--- config.mk ---
export PLATFORM = asap7
export DESIGN_NAME = nr_divider
export DESIGN_NICKNAME = d
export VERILOG_FILES = /design/src/rtl/div_pkg.sv /design/src/rtl/nr_div_ctrl.sv /design/src/rtl/nr_divider.sv
export SDC_FILE = /design/constraint.sdc
export NUM_CORES = 1
export LEC_CHECK = 0
export ABC_AREA = 1
export BUFFER_PORTS_ARGS = -buffer_cell BUFx2_ASAP7_75t_R
export CORE_ASPECT_RATIO = 0.6
export CORE_MARGIN = 1
export CORE_UTILIZATION = 25
export CORNER = TC
export CTS_BUF_LIST = BUFx4_ASAP7_75t_R BUFx8_ASAP7_75t_R
export DETAILED_ROUTE_END_ITERATION = 10
export PLACE_DENSITY_LB_ADDON = 0.3
export SYNTH_ARGS = -nofsm -noshare
export SYNTH_HDL_FRONTEND = slang
export SYNTH_SLANG_ARGS = --single-unit
--- constraint.sdc ---
# times in ps, capacitances in fF
create_clock -name Clock -period 400 [get_ports Clock]
set_clock_uncertainty 5 [all_clocks]
set_input_delay 60 -clock Clock [delete_from_list [all_inputs] [get_ports Clock]]
set_output_delay 60 -clock Clock [all_outputs]
set_load 1 [all_outputs]
--- src/rtl/div_pkg.sv ---
// Shared types and constants for the non-restoring divider.
// Holds the FSM state encoding and the divide-by-zero quotient value.
package div_pkg;

    typedef enum logic [1:0] {
        IDLE = 2'd0,
        ITER = 2'd1,
        FIX  = 2'd2,
        DONE = 2'd3
    } state_t;

    localparam int MAXW = 64;

    // All-ones quotient of the requested width, returned on divide by zero.
    function automatic logic [MAXW-1:0] dz_quotient(input int width);
        return {MAXW{1'b1}} >> (MAXW - width);
    endfunction

endpackage

--- src/rtl/nr_div_ctrl.sv ---
// FSM and iteration counter for the non-restoring divider.
// Ports: Clock/Reset, Start, rneg (sign of R), divzero; per-state strobes out.
module nr_div_ctrl
    import div_pkg::*;
#(
    parameter int WIDTH = 8
) (
    input  logic Clock,
    input  logic Reset,
    input  logic Start,
    input  logic rneg,
    input  logic divzero,
    output logic load,
    output logic shift,
    output logic add,
    output logic fix,
    output logic fixadd,
    output logic busy,
    output logic done
);

    localparam int CW = $clog2(WIDTH);
    localparam logic [CW-1:0] LAST = CW'(WIDTH - 1);

    state_t        state;
    state_t        state_n;
    logic [CW-1:0] cnt;

    always_comb begin
        state_n = state;
        unique case (state)
            IDLE: if (Start) state_n = divzero ? DONE : ITER;
            ITER: if (cnt == LAST) state_n = FIX;
            FIX:  state_n = DONE;
            DONE: state_n = IDLE;
            default: state_n = IDLE;
        endcase
    end

    always_ff @(posedge Clock) begin
        if (Reset) begin
            state <= IDLE;
            cnt   <= '0;
        end else begin
            state <= state_n;
            if (state == ITER && cnt != LAST)
                cnt <= cnt + 1'b1;
            else
                cnt <= '0;
        end
    end

    assign load   = (state == IDLE) && Start;
    assign shift  = (state == ITER);
    // Negative R: restore by adding D instead of subtracting.
    assign add    = shift && rneg;
    assign fix    = (state == FIX);
    assign fixadd = fix && rneg;
    assign busy   = (state != IDLE);
    assign done   = (state == DONE);

endmodule

--- src/rtl/nr_divider.sv ---
// Non-restoring sequential divider, one quotient bit per clock, signed/unsigned.
// Ports: Start/Signed/Dividend/Divisor in; Quotient/Remainder/Busy/Done/flags out.
module nr_divider
    import div_pkg::*;
#(
    parameter int WIDTH = 8
) (
    input  logic             Clock,
    input  logic             Reset,
    input  logic             Start,
    input  logic             Signed,
    input  logic [WIDTH-1:0] Dividend,
    input  logic [WIDTH-1:0] Divisor,
    output logic [WIDTH-1:0] Quotient,
    output logic [WIDTH-1:0] Remainder,
    output logic             Busy,
    output logic             Done,
    output logic             DivZero,
    output logic             Overflow
);

    localparam logic [WIDTH-1:0] DZ_Q = WIDTH'(dz_quotient(WIDTH));
    localparam logic [WIDTH-1:0] MINV = {1'b1, {(WIDTH-1){1'b0}}};

    logic [WIDTH:0]   r;
    logic [WIDTH:0]   shin;
    logic [WIDTH:0]   dext;
    logic [WIDTH:0]   rsum;
    logic [WIDTH:0]   rfix;
    logic [WIDTH-1:0] d;
    logic [WIDTH-1:0] q;
    logic [WIDTH-1:0] dvd_mag;
    logic [WIDTH-1:0] dvs_mag;
    logic [WIDTH-1:0] qfin;
    logic [WIDTH-1:0] rfin;
    logic             negq;
    logic             negr;
    logic             ovf_p;
    logic             divzero;
    logic             load;
    logic             shift;
    logic             add;
    logic             fix;
    logic             fixadd;

    nr_div_ctrl #(.WIDTH(WIDTH)) u_ctrl (
        .Clock   (Clock),
        .Reset   (Reset),
        .Start   (Start),
        .rneg    (r[WIDTH]),
        .divzero (divzero),
        .load    (load),
        .shift   (shift),
        .add     (add),
        .fix     (fix),
        .fixadd  (fixadd),
        .busy    (Busy),
        .done    (Done)
    );

    assign divzero = (Divisor == '0);
    assign dvd_mag = (Signed && Dividend[WIDTH-1]) ? -Dividend : Dividend;
    assign dvs_mag = (Signed && Divisor[WIDTH-1]) ? -Divisor : Divisor;

    // q doubles as dividend shifter: MSB feeds R, new quotient bit enters LSB.
    assign shin = {r[WIDTH-1:0], q[WIDTH-1]};
    assign dext = {1'b0, d};
    assign rsum = add ? shin + dext : shin - dext;
    assign rfix = fixadd ? r + dext : r;
    assign qfin = negq ? -q : q;
    assign rfin = negr ? -rfix[WIDTH-1:0] : rfix[WIDTH-1:0];

    always_ff @(posedge Clock) begin
        if (Reset) begin
            r         <= '0;
            d         <= '0;
            q         <= '0;
            negq      <= 1'b0;
            negr      <= 1'b0;
            ovf_p     <= 1'b0;
            Quotient  <= '0;
            Remainder <= '0;
            DivZero   <= 1'b0;
            Overflow  <= 1'b0;
        end else begin
            if (load) begin
                r        <= '0;
                d        <= dvs_mag;
                q        <= dvd_mag;
                negq     <= Signed && (Dividend[WIDTH-1] ^ Divisor[WIDTH-1]);
                negr     <= Signed && Dividend[WIDTH-1];
                ovf_p    <= Signed && (Dividend == MINV) && (Divisor == '1);
                DivZero  <= divzero;
                Overflow <= 1'b0;
                if (divzero) begin
                    Quotient  <= DZ_Q;
                    Remainder <= Dividend;
                end
            end
            if (shift) begin
                r <= rsum;
                q <= {q[WIDTH-2:0], ~rsum[WIDTH]};
            end
            if (fix) begin
                r         <= rfix;
                Quotient  <= qfin;
                Remainder <= rfin;
                Overflow  <= ovf_p;
            end
        end
    end

endmodule

### Yosys cells after proc, flatten, opt, wreduce, memory -nomap -nowiden

Index checks and enable logic that the tools add are counted.

| storage, ports and cells | value |
|---|---|
| output and inout bits | 20 |
| memories kept | 0 |
| logic and storage cells | 77 |
| register bits after elaboration | 51 |
| bits in read-only memories | 0 |
| bits in writable memories | 0 |
| bits of input ports | 20 |
| latch bits | 0 |

| cells by class | value |
|---|---|
| add/sub/neg operators | 8 |
| shift-type cells | 0 |
| reduce and logical (&&, ||, !) cells | 20 |
| multipliers | 0 |
| magnitude comparators | 0 |
| multiplexer cells | 23 |
| bitwise logic cells | 3 |
| equality and inequality tests | 10 |
| div/mod/pow operators | 0 |

Operators with widths:

| operator | count |
|---|---|
| $mux 8 | 12 |
| $mux 9 | 5 |
| $neg 8->8 | 4 |
| $add 9x8->9 | 2 |
| $eq 8x8->1 const B | 2 |
| $logic_and 1x1->1 | 9 |
| $sub 9x8->9 | 1 |
| $logic_not 8->1 | 1 |
| $pmux 2 s4 | 1 |
| $reduce_bool 2->1 | 4 |
| $mux 2 | 3 |
| $ne 2x2->1 const B | 3 |
| $reduce_and 2->1 | 3 |
| $eq 2x2->1 const B | 2 |
| $add 3x1->3 const B | 1 |
| $eq 3x3->1 const B | 1 |
| $ne 3x3->1 const B | 1 |
| $reduce_bool 3->1 | 1 |
| $eq 2x1->1 const B | 1 |
| $logic_not 2->1 | 1 |
| $mux 1 | 2 |
| $not 1->1 | 2 |
| $reduce_or 2->1 | 1 |
| $xor 1x1->1 | 1 |

### Longest topological paths before layout

Gate-level depths: netlist of the first run.

| depth | value |
|---|---|
| word-level depth | 6 |
| mapped depth | 16 |
| mapped depth without buffers | 15 |

### Modules after synthesis

A second synthesis of the first run with hierarchy kept.

| unflattened totals | value |
|---|---|
| cell total of the unflattened synthesis | 563 |
| area, all modules | 64.342 µm² |

Modules (own cells, without submodules):

| module | area an instance (µm²) | instances | seq. area each (µm²) | cells an instance |
|---|---|---|---|---|
| nr_divider | 60.215 | 1 | 13.414 | 531 |
| nr_div_ctrl | 4.126 | 1 | 1.458 | 32 |

### Least setup slack after synthesis of the first run

Ideal clock, no wire load.

| timing path | value |
|---|---|
| path kind | register to register |
| start | register u_ctrl.state[1] |
| end | register r[7] |
| stages on the path, launching flop included | 16 |
| slack | -19.8 ps |
| data required time | 373.5 ps |
| arrival time | 393.4 ps |
| clock period less this slack | 419.8 ps |
| path buffers | 0 |
| setup time | 21.5 ps |
| path through | DFFHQNx1 > INVx3 > NOR2x2 > NAND2x2 > NAND2x1 > XOR2x2 > FAx1 > INVx1 > FAx1 > OAI21x1 > AOI21x1 > NAND2x1 > AOI21x1 > OR2x2 > NAND2x1 > AOI21x1 |

| between the ends | value |
|---|---|
| cells in the longest elaborated chain, start to end | 5 |
| elaborated cells on any way between the ends | 11 |
| classes of those cells | eq/ne: 2; mux: 4; reduce/logical: 5 |

Ends and longest elaborated chain:

| item | RTL line | source |
|---|---|---|
| start, declared | nr_div_ctrl.sv:25 | `state_t state;` |
| start signal, assigned | nr_div_ctrl.sv:45 | `state <= state_n;` |
| $eq 2x1->1 | nr_div_ctrl.sv:54 | `assign shift = (state == ITER);` |
| $logic_and 1x1->1 | nr_div_ctrl.sv:56 | `assign add = shift && rneg;` |
| $mux 9 | nr_divider.sv:68 | `assign rsum = add ? shin + dext : shin - dext;` |
| $mux 9 | nr_divider.sv:100 | `if (shift) begin` |
| $mux 9 | nr_divider.sv:104 | `if (fix) begin` |
| end signal, assigned | nr_divider.sv:101 | `r <= rsum;` |
| end signal, assigned | nr_divider.sv:105 | `r <= rfix;` |
| end, declared | nr_divider.sv:25 | `logic [WIDTH:0] r;` |

Several ways; a longest one is shown, not always the timed one. The select of a mux whose other input is x is not followed.
A chain may end at the register's enable or synchronous reset.

### Worst setup path after layout of the first run

Same ends and word-level chain as after synthesis.

==> results of run 1 <==
## layout make-up
type	instances	area share, %
Clock buffer	6	0.884
Clock inverter	2	0.210
Inverter	101	6.52
Multi-Input combinational cell	388	59.4
Sequential cell	51	21.5
Tap cell	88	3.70
Timing Repair Buffer	67	7.81
## what timing repair did
| item | 4_1_cts | 5_1_grt |
|---|---|---|
| resized for setup | 0 | 2 |
| setup endpoints to repair | 0 | 4 |
| setup buffers | 0 | 2 |
## kinds of logic (layout without fill, tap and decap cells)
family / Yosys count / in the layout / share of synthesized area, %
xor+xnor: 20 / 20 / 5.17
simple gates: 166 / 166 / 25.1
fa+ha+maj: 4 / 4 / 1.20
flops: 51 / 51 / 24.0
compound gates: 198 / 198 / 34.8
buf+inv: 121 / 176 / 9.78
## worst min path at each step
stage | to | from
after floorplan | Quotient[7]$_SDFFE_PP0P_ | Quotient[7]$_SDFFE_PP0P_
after global placement | Quotient[7]$_SDFFE_PP0P_ | Quotient[7]$_SDFFE_PP0P_
after detailed placement | u_ctrl.cnt[1]$_SDFF_PP0_ | u_ctrl.cnt[1]$_SDFF_PP0_
after CTS | d[0]$_SDFFE_PP0P_ | Divisor[0]
after global routing | d[0]$_SDFFE_PP0P_ | Divisor[0]
final | d[0]$_SDFFE_PP0P_ | Divisor[0]
## report_power, final
part / switching (mW) / total (mW) / internal [mW]
combinational: 0.264 / 0.451 / 0.186
clock: 0.0533 / 0.0827 / 0.0294
sequential: 0.0263 / 0.221 / 0.195
total: 0.344 / 0.755 / 0.411
## critical path: cells and delay by family, from the launching register on
family,cells,cell delay [ps]
AO/OA/AOI/OAI,4,72
XOR/XNOR,1,30
adder cells (fa/ha/maj),2,57
buffers and inverters,2,46
flip-flops,1,65
AND/OR/NAND/NOR,6,92
## placed cells by master (no fill, tap or decap), types with 2 or more instances in the layout
| master | instances |
|---|---|
| AND2x2 | 15 |
| AND3x1 | 12 |
| AO21x1 | 42 |
| AO32x1 | 6 |
| AOI21x1 | 53 |
| AOI221x1 | 2 |
| AOI22x1 | 3 |
| BUFx2 | 39 |
| BUFx3 | 26 |
| BUFx4 | 6 |
| BUFx6f | 2 |
| DFFHQNx1 | 50 |
| FAx1 | 3 |
| INVx1 | 97 |
| INVx2 | 2 |
| INVx3 | 3 |
| NAND2x1 | 58 |
| NAND2x2 | 6 |
| NAND3x1 | 3 |
| NOR2x1 | 50 |
| NOR2x2 | 3 |
| NOR3x1 | 4 |
| OA211x2 | 10 |
| OA21x2 | 46 |
| OAI21x1 | 32 |
| OAI22x1 | 2 |
| OR2x2 | 3 |
| OR3x1 | 10 |
| OR5x1 | 2 |
| XNOR2x2 | 2 |
| XOR2x2 | 18 |
## flip-flops by register name, summed over array words and instances (netlist names)
signal,cells
Remainder,8
ovf_p,1
u_ctrl.cnt,3
Overflow,1
negq,1
DivZero,1
d,8
Quotient,8
q,8
negr,1
u_ctrl.state,2
r,9
## cells in the mapped netlist (all sizes together)
master    n  area, um2
AND2     15       1.31
AND3     12       1.05
AO21     42       3.67
AO22      1      0.131
AO32      6      0.700
AOI21    53       6.18
AOI22     3      0.437
AOI221    2      0.408
BUF      20       1.55
DFFHQN   51       14.9
FA        3      0.612
INV     101       4.52
MAJ       1      0.131
NAND2    64       5.95
NAND3     3      0.481
NOR2     53       4.75
NOR3      4      0.642
OA21     46       4.69
OA211    10       1.17
OA22      1      0.146
OAI21    32       3.73
OAI22     2      0.292
OR2       3      0.262
OR3      10      0.875
OR5       2      0.233
XNOR2     2      0.321
XOR2     18       2.89
## stage by stage
stage               cells  power [mW]  area [um2]
CTS                   701       0.755        69.0
finish                703       0.755        69.3
floorplan             560       0.609        62.0
global placement      693       0.678        68.3
detailed placement    693       0.677        68.3
global route          703       0.788        69.3
## layer usage
layer  global-route usage [%]  vias up  wire length, um
M2                       17.7     2627              823
M7                          0        -                0
M3                       8.64      210              543
M6                          0        0                0
M4                       2.03       21              128
M5                      0.848        0               17
M1                          -     1928                -
==> key figures, run 1 <==
Clocking
  – Clock latency on the worst-skew pair: about 61 ps
  – H-tree Lvls: 2
  – Hold_buf cts: 0
  – Clock-pin slew on the worst setup and hold paths: 31 ps
  – Clock buffer depth: 2
  – CTS root buffer: BUFx4
  – CTS Buf Count: 5
  – Clock Sinks: 51
  – Clock tree from TritonCTS: built

Critical path
  – Crit Path Max Fanout: 5
  – Worst Setup EP: r[7]$_SDFFE_PP0P_
  – R2R Setup Slk: 18 ps
  – CP max stage cell: DFFHQNx1
  – Worst Setup End Kind: register
  – CP Class: reg -> reg
  – Crit path DAT: 424 ps
  – R2R depth: 15
  – Critical path, cell by cell: INVx3 > NOR2x2 > NAND2x2 > NAND2x1 > XOR2x2 > FAx1 > INVx1 > FAx1 > OAI21x1 > AOI21x1 > NAND2x1 > AOI21x1 > OR2x2 > NAND2x1 > AOI21x1
  – Critical Path RT: roughly 440 ps
  – R2r endpoint: r[7]$_SDFFE_PP0P_
  – Reg2reg start: u_ctrl.state[1]$_SDFFE_PP0P_
  – CP Launch Type: register
  – CP max stage delay: ~65 ps
  – Crit. Startpoint: u_ctrl.state[1]$_SDFFE_PP0P_

Logic synthesis
  – Yosys reg bits: just over 50
  – Register area share after synthesis: between 20% and 30%
  – Mapped Cells: 560
  – Library cells used by synthesis: 34
  – Mapped cell area: between 60 and 70 um2
  – Mapped Nets: between 500 and 600
  – Synth Warn #: 1
  – Avg Cell Area, Syn: ~0.11 um2

STA
  – Fin crit period: between 300 and 400 ps
  – Slew Viols, Final: 0
  – Final hold violation count: 0
  – Final worst-path cycle share: a little over nine tenths
  – Setup tns final: 0 ps
  – RSZ-0062 raised after global routing: yes
  – WHS: ~20 ps
  – Worst slew pin tran: slightly below 200 ps
  – Max frequency: approximately 2600 MHz
  – Final Setup Violations: 0
  – Relative slew slack: between 30% and 40%
  – Post-route setup slack: 17.7 ps

Floorplanning
  – Initial Util: around a quarter
  – Floorplan core area: roughly 240 um2
  – Die Ht: between 10 and 15 um
  – DIE AREA: ~320 um2
  – # IOs: 40
  – Row cnt: between 40 and 50
  – Die width: 22.3 um

Placed design
  – Post-place setup slack: 16.0 ps
  – Post-DP HPWL: roughly 1300 um
  – Number of port buffers: 39
  – Placer Congestion: between 0.5 and 0.6

Power and ir drop
  – Pwr/cell area: 10900 nW/um2
  – Leakage: 60.8 nW
  – Maximum VDD drop: around 2.5 mV

Cells and area
  – Multi-input logic area: around 41 um2
  – Antenna Cells: 0
  – Layout Nets: around 640
  – Area growth syn-to-layout: 11.7%
  – Reg area: approximately 15 um2
  – Fraction of layout cells with a size suffix above 1: between 30% and 40%
  – Filler cell count: approximately 1100
  – Finished Core Util: ~29%

Global route
  – GRT Util Overall: 5.98%
  – Vias in the first global route: 4195
  – Total grt overflow: 0
  – First-pass GRT wire length: around 2300 um
  – Largest net degree at the start of global routing: 29

Worst hold path
  – Hold depth: 2
  – Worst hold path type: in -> reg

Routing
  – Vias: 4786
  – Post-DR wirelength/cell: 2.15 um
  – Final wirelength: about 1500 um
  – Remaining antenna violation count after routing: 0
  – # DRC: 0
  – DR pass1 iterations: 2
  – Vias per cell: roughly 7
  – Initial drt markers: 53

Outcome
  – Status: completed

Flow run
  – Max-cap violations: 0
(Power assumes the default switching activity.)
==> run 2: changes to the inputs <==
--- a/config.mk
+++ b/config.mk
@@ -9,7 +9,7 @@
 export BUFFER_PORTS_ARGS = -buffer_cell BUFx2_ASAP7_75t_R
 export CORE_ASPECT_RATIO = 0.6
 export CORE_MARGIN = 1
-export CORE_UTILIZATION = 25
+export CORE_UTILIZATION = 55
 export CORNER = TC
 export CTS_BUF_LIST = BUFx4_ASAP7_75t_R BUFx8_ASAP7_75t_R
 export DETAILED_ROUTE_END_ITERATION = 10
==> run 2 against run 1 <==
  * Maximum frequency down 1.4%
  * Combinational power down 2%
  * Cell count down 5.1%
  * Highest routed layer unchanged
==> key figures, run 2 (same netlist as run 1, synthesis figures left out) <==
Global route
  – Largest net degree at the start of global routing: 29
  – Total grt overflow: 0
  – GRT Util Overall: around a tenth
  – First-pass GRT wire length: approximately 2100 um
  – Vias in the first global route: ~4400

Critical path
  – CP Class: reg -> reg
  – Buf/Inv on CP: 3
  – CP max stage cell: DFFHQNx1
  – CP Launch Type: register
  – Crit Path Max Fanout: 9
  – Crit path DAT: ~430 ps
  – Critical Path RT: roughly 440 ps
  – CP max stage delay: between 60 and 70 ps
  – Critical path, cell by cell: BUFx3 > INVx4 > AND3x1 > NOR2x1 > XOR2x2 > NOR2x1 > INVx1 > OAI21x1 > AO21x1 > NAND2x1 > AND2x2 > OAI21x1 > AOI21x1
  – CP top delay family: simple AND/OR/NAND/NOR gates
  – Worst Setup End Kind: register

STA
  – Relative slew slack: a little over a third
  – WHS: 19.4 ps
  – Final hold violation count: 0
  – Slew Viols, Final: 0
  – Max frequency: roughly 2600 MHz
  – Final Setup Violations: 0
  – Post-route setup slack: 12.2 ps
  – RSZ-0062 raised after global routing: yes
  – Worst slew pin tran: approximately 200 ps
  – Fin crit period: between 300 and 400 ps
  – Final worst-path cycle share: just under 100%

Cells and area
  – Final Non-Filler Cells: around 670
  – Antenna Cells: 0
  – Fraction of layout cells with a size suffix above 1: between 20% and 30%
  – Max reg flops: 9
  – Most common cell after layout, fill and taps aside: INVx1
  – Most frequent cells in the layout: 97 x INVx1, 58 x NAND2x1, 53 x AOI21x1
  – Area growth syn-to-layout: 9.17%
  – Largest reg by FF count: r
  – Layout Nets: approximately 630

Power and ir drop
  – Pwr/cell area: ~11000 nW/um2
  – Clock share of power: between 10% and 20%
  – P_int: around 0.4 mW
  – Comb pwr share: between 50% and 60%
  – Switching share of power: between 40% and 50%
  – Maximum VDD drop: roughly 3.5 mV
  – Sequential power share: roughly 30%
  – Leakage: 59.4 nW
  – Switching power: 0.343 mW

Clocking
  – Clock-pin slew on the worst setup and hold paths: about 33 ps
  – Clock latency on the worst-skew pair: 61 ps
  – Clock tree from TritonCTS: built
  – Clock Sinks: 51
  – CTS root buffer: BUFx4
  – CTS Buf Count: 5
  – Clock buffer depth: 2
  – H-tree Lvls: 2
  – Hold_buf cts: 0

Floorplanning
  – Die width: about 16 um
  – Row cnt: 30
  – DIE AREA: roughly 160 um2
  – # IOs: 40
  – Die Ht: between 10 and 15 um
  – Initial Util: between 50% and 60%
  – Floorplan core area: ~110 um2

Placed design
  – Placer Congestion: approximately 0.6
  – Number of port buffers: 39
  – Post-DP HPWL: around 1100 um
  – Post-place setup slack: approximately 13 ps
  – Placed insts: 657

Outcome
  – Status: completed

Routing
  – # DRC: 0
  – Vias: 4877
  – Initial drt markers: 81
  – Final wirelength: about 1300 um
  – DR pass1 iterations: 6
  – Remaining antenna violation count after routing: 0
  – Vias per cell: 7.31
  – Post-DR wirelength/cell: approximately 2 um

Worst hold path
  – Worst hold path type: in -> reg

Flow run
  – Max-cap violations: 0
run 2: cell types whose count changed in the layout (fill, tap and decap cells not counted):
cell and change:
BUFx4 -1, BUFx8 +1, BUFx6f -2, INVx6 +1
NOR2x2 -1, BUFx3 -6, INVx3 -1, NOR2x1 +1
run 2: power by group through the flow:
stage	sequential [mW]	combinational, mW	clock (mW)
2_1_floorplan	0.220	0.389	0
3_3_place_gp	0.230	0.430	0
3_5_place_dp	0.231	0.436	0
4_1_cts	0.224	0.437	0.0885
5_1_grt	0.225	0.462	0.0931
6_report	0.224	0.440	0.0884
run 2: final timing paths:
check                                             startpoint                  endpoint  slack [ps]  depth (start not counted)
worst min-delay path                              Divisor[0]         d[0]$_SDFFE_PP0P_          19                          2
worst max-delay path            u_ctrl.state[0]$_SDFFE_PP0P_         r[6]$_SDFFE_PP0P_          12                         13
worst max register to register  u_ctrl.state[0]$_SDFFE_PP0P_         r[6]$_SDFFE_PP0P_          12                         13
worst min register to register      Quotient[7]$_SDFFE_PP0P_  Quotient[7]$_SDFFE_PP0P_          58                          1
run 2: layout make-up:
cell class | instances | area [um2]
fill | 621 | 43.0
multi-input combinational | 388 | 41.1
sequential | 51 | 14.9
timing repair buffer | 59 | 4.59
inverter | 101 | 4.52
tap | 60 | 1.75
clock buffer | 6 | 0.685
clock inverter | 2 | 0.190
run 2: stage by stage:
stage | area, um2 | util (%) | setup TNS [ps] | total power [mW]
2_1_floorplan | 62.0 | - | -27.7 | 0.609
3_3_place_gp | 66.6 | 60.2 | 0 | 0.660
3_5_place_dp | 66.6 | 60.2 | 0 | 0.667
4_1_cts | 67.5 | 61.0 | 0 | 0.749
5_1_grt | 67.7 | 61.2 | -0.704 | 0.780
6_report | 67.7 | 61.2 | 0 | 0.752
run 2: timing repair:
action,in CTS,in global routing
gates resized for setup,0,1
endpoints found under the setup margin,0,4
setup buffers,0,2
run 2: layer usage:
layer | track usage [%] | wire, um | vias up
M7 | 0 | 0 | -
M6 | 0 | 0 | 0
M5 | 1.57 | 16 | 0
M4 | 3.05 | 182 | 22
M3 | 17.3 | 519 | 331
M2 | 28.7 | 589 | 2612
M1 | - | - | 1912
==> run 3: changes to the inputs <==
--- a/config.mk
+++ b/config.mk
@@ -9,11 +9,13 @@
 export BUFFER_PORTS_ARGS = -buffer_cell BUFx2_ASAP7_75t_R
 export CORE_ASPECT_RATIO = 0.6
 export CORE_MARGIN = 1
-export CORE_UTILIZATION = 55
+export CORE_UTILIZATION = 35
 export CORNER = TC
 export CTS_BUF_LIST = BUFx4_ASAP7_75t_R BUFx8_ASAP7_75t_R
 export DETAILED_ROUTE_END_ITERATION = 10
 export PLACE_DENSITY_LB_ADDON = 0.3
 export SYNTH_ARGS = -nofsm -noshare
 export SYNTH_HDL_FRONTEND = slang
+export SYNTH_HIERARCHICAL = 1
+export SYNTH_MINIMUM_KEEP_SIZE = 0
 export SYNTH_SLANG_ARGS = --single-unit
==> constraint.sdc (replaced) <==
# times in ps, capacitances in fF
create_clock -name Clock -period 440 [get_ports Clock]
set_clock_uncertainty 5 [all_clocks]
set_input_delay 66 -clock Clock [delete_from_list [all_inputs] [get_ports Clock]]
set_output_delay 66 -clock Clock [all_outputs]
set_load 1 [all_outputs]
==> run 3 against run 2 <==
  * Utilization down 22 points
  * Via count is 0.88% lower
  * Die area rose by 52%
  * Count of clock-buffer cells in the layout is 1 lower
  * Critical endpoint is now Remainder[7]$_SDFFE_PP0P_
  * Maximum frequency down 7.5%
  * Highest routed layer unchanged
  * Global-route usage is 3.1 points lower
  * Sequential share of layout area is 0.53 points lower
  * Setup slack better by 8.7 ps
  * Total power shrank 36%
  * Sequential cell count stayed put
==> key figures, run 3 <==
Outcome
  – Status: completed

Floorplanning
  – Initial Util: a little over a third
  – # IOs: 40
  – Die Ht: about 13 um
  – DIE AREA: around 240 um2
  – Floorplan core area: 179 um2
  – Die width: 19.5 um
  – Row cnt: 38

Flow run
  – Max-cap violations: 0

Clocking
  – Clock buffer depth: 2
  – CTS root buffer: BUFx4
  – H-tree Lvls: 2
  – Clock tree from TritonCTS: built
  – Clock latency on the worst-skew pair: approximately 60 ps
  – Clock-pin slew on the worst setup and hold paths: a little under 30 ps
  – Post-CTS Setup Bufs: 0
  – CTS Buf Count: 5
  – Clock Sinks: 51

Logic synthesis
  – Synth async-reset ratio: 0%
  – Yosys reg bits: between 50 and 60
  – Avg Cell Area, Syn: between 0.1 and 0.15 um2
  – Synth area leader: DFFHQNx1
  – Simple-Gate Fraction of Synth Area: between 20% and 30%
  – Adder and majority gate portion of the synthesized area: between 1 and 1.5%
  – Register area share after synthesis: 23.1%
  – Synth Warn #: 33
  – Area fraction in compound gates after synthesis: between 30 and 40%
  – Most used DFF post-synth: DFFHQNx1
  – Synth top area cells: DFFHQNx1 23%, OAI21x1 7.8%, AOI21x1 7.6%
  – Library cells used by synthesis: 39
  – Main combinational cell family by area after synthesis: compound AO/OA/AOI/OAI gates
  – Count leader, synth: INVx1
  – Mapped cell area: between 60 and 70 um2
  – Mapped Cells: ~560
  – Mapped Nets: between 500 and 600
  – Synth top area share: a little under a quarter
  – Commonest cells post-synth: 92 x INVx1, 51 x DFFHQNx1, 45 x AO21x1
  – XOR/XNOR Fraction of Synth Area: under 10%

Routing
  – Initial drt markers: 85
  – Post-DR wirelength/cell: around 2.1 um
  – M3 WL: between 500 and 600 um
  – DR pass1 iterations: 4
  – Vias: slightly below 5000
  – Wire length on M4: roughly 160 um
  – # DRC: 0
  – Remaining antenna violation count after routing: 0
  – Vias per cell: roughly 7.2
  – M2 Routed Length: between 700 and 800 um
  – Final wirelength: 1440 um

Critical path
  – CP Launch Type: register
  – R2r endpoint: Remainder[7]$_SDFFE_PP0P_
  – Critical Path RT: roughly 490 ps
  – R2R depth: 13
  – Critical path, cell by cell: NOR2x2 > FAx1 > OR2x2 > OA21x2 > NAND2x1 > NOR2x2 > NAND2x2 > NOR2x1 > NAND2x1 > OAI21x1 > XOR2x1 > OAI21x1 > AOI21x1
  – Crit Path Max Fanout: 5
  – CP Class: reg -> reg
  – Buf/Inv on CP: 0
  – Reg2reg start: d[0]$_SDFFE_PP0P_
  – Worst Setup End Kind: register
  – CP max stage cell: FAx1
  – CP max stage delay: slightly above 80 ps
  – R2R Setup Slk: between 20 and 25 ps
  – Crit path DAT: approximately 470 ps
  – CP top delay family: simple AND/OR/NAND/NOR gates

Cells and area
  – Largest reg by FF count: r
  – Layout Nets: slightly above 600
  – Fraction of layout cells with a size suffix above 1: about 31%
  – Antenna Cells: 0
  – Area growth syn-to-layout: 7.82%
  – Max reg flops: 9
  – Most frequent cells in the layout: 91 x INVx1, 50 x DFFHQNx1, 45 x AO21x1
  – Most common cell after layout, fill and taps aside: INVx1

STA
  – Relative slew slack: between 40% and 50%
  – Slew Viols, Final: 0
  – RSZ-0062 raised after global routing: no
  – Final Setup Violations: 0
  – Final hold violation count: 0
  – Worst slew pin tran: ~190 ps
  – Max frequency: between 2000 and 2500 MHz
  – Final worst-path cycle share: a little over nine tenths
  – Post-route setup slack: 20.9 ps
  – Fin crit period: approximately 420 ps
  – Setup tns final: 0 ps

Power and ir drop
  – Maximum VDD drop: around 1.6 mV
  – Leakage: roughly 61 nW
  – Pwr/cell area: 6970 nW/um2
  – Tot Pwr: between 0.4 and 0.5 mW

Global route
  – Largest net degree at the start of global routing: 29
  – Total grt overflow: 0
  – First-pass GRT wire length: 2220 um
  – GRT Util Overall: 7.31%
  – Vias in the first global route: between 4000 and 5000

Placed design
  – Post-DP HPWL: roughly 1200 um
  – Number of port buffers: 39
  – Post-place setup slack: 16.1 ps
  – Placer Congestion: 0.595

Worst hold path
  – Hold depth: 2
  – Min-Delay Startpoint: Divisor[0]
  – Hold Path End: d[0]$_SDFFE_PP0P_
  – Worst hold path type: in -> reg
## run 3: final cells by class
class | count | area (um2)
Timing Repair Buffer | 55 | 4.24
Multi-Input combinational cell | 385 | 42.7
Clock buffer | 5 | 0.510
Fill cell | 897 | 110
Clock inverter | 2 | 0.160
Inverter | 102 | 4.69
Tap cell | 76 | 2.22
Sequential cell | 51 | 14.9
## run 3: worst max path at each step
stage	from	end	slack, ps	cells past startpoint
3_5_place_dp	d[0]$_SDFFE_PP0P_	Remainder[7]$_SDFFE_PP0P_	16	13
6_report	d[0]$_SDFFE_PP0P_	Remainder[7]$_SDFFE_PP0P_	21	13
3_3_place_gp	d[0]$_SDFFE_PP0P_	Remainder[7]$_SDFFE_PP0P_	24	13
5_1_grt	r[8]$_SDFFE_PP0P_	r[5]$_SDFFE_PP0P_	2	15
2_1_floorplan	u_ctrl/state[0]$_SDFFE_PP0P_	q[0]$_SDFFE_PP0P_	6	16
4_1_cts	d[0]$_SDFFE_PP0P_	Remainder[7]$_SDFFE_PP0P_	11	13
## run 3: power breakdown
| part | total, mW | switching, mW | internal [mW] | leakage (nW) |
|---|---|---|---|---|
| clock network | 0.0707 | 0.0477 | 0.0229 | 0.776 |
| registers | 0.174 | 0.0165 | 0.158 | 11.4 |
| logic | 0.239 | 0.144 | 0.0941 | 48.5 |
## run 3: through the flow
stage | hold WS (ps) | cell area, um2 | utilization, % | instances
floorplan | 53.9 | 64.4 | - | 563
global placement | 57.5 | 68.7 | 38.4 | 669
detailed placement | 58.7 | 68.7 | 38.4 | 669
CTS | 27.5 | 69.4 | 38.8 | 676
global route | 25.8 | 69.4 | 38.8 | 676
finish | 27.6 | 69.4 | 38.8 | 676
## run 3: cell families after synthesis
group	Yosys count
AOI/OAI and AO/OA	192
and+or+nand+nor	158
buffers and inverters	127
DFF	51
xor gates and xnor gates	30
adders and majority gates	5
## run 3: what timing repair did
item                       4_1_cts  5_1_grt
setup endpoints to repair        0        1
hold buffers                     0        0
gates resized for setup          0        1
## run 3: metal layers
metal,global-route usage [%],part of all wire (%),up-vias
M4,1.91,11,20
M1,-,-,1896
M6,0,0,0
M2,21.5,51,2631
M5,1.04,1.1,0
M7,0,0,-
M3,11.2,37,287
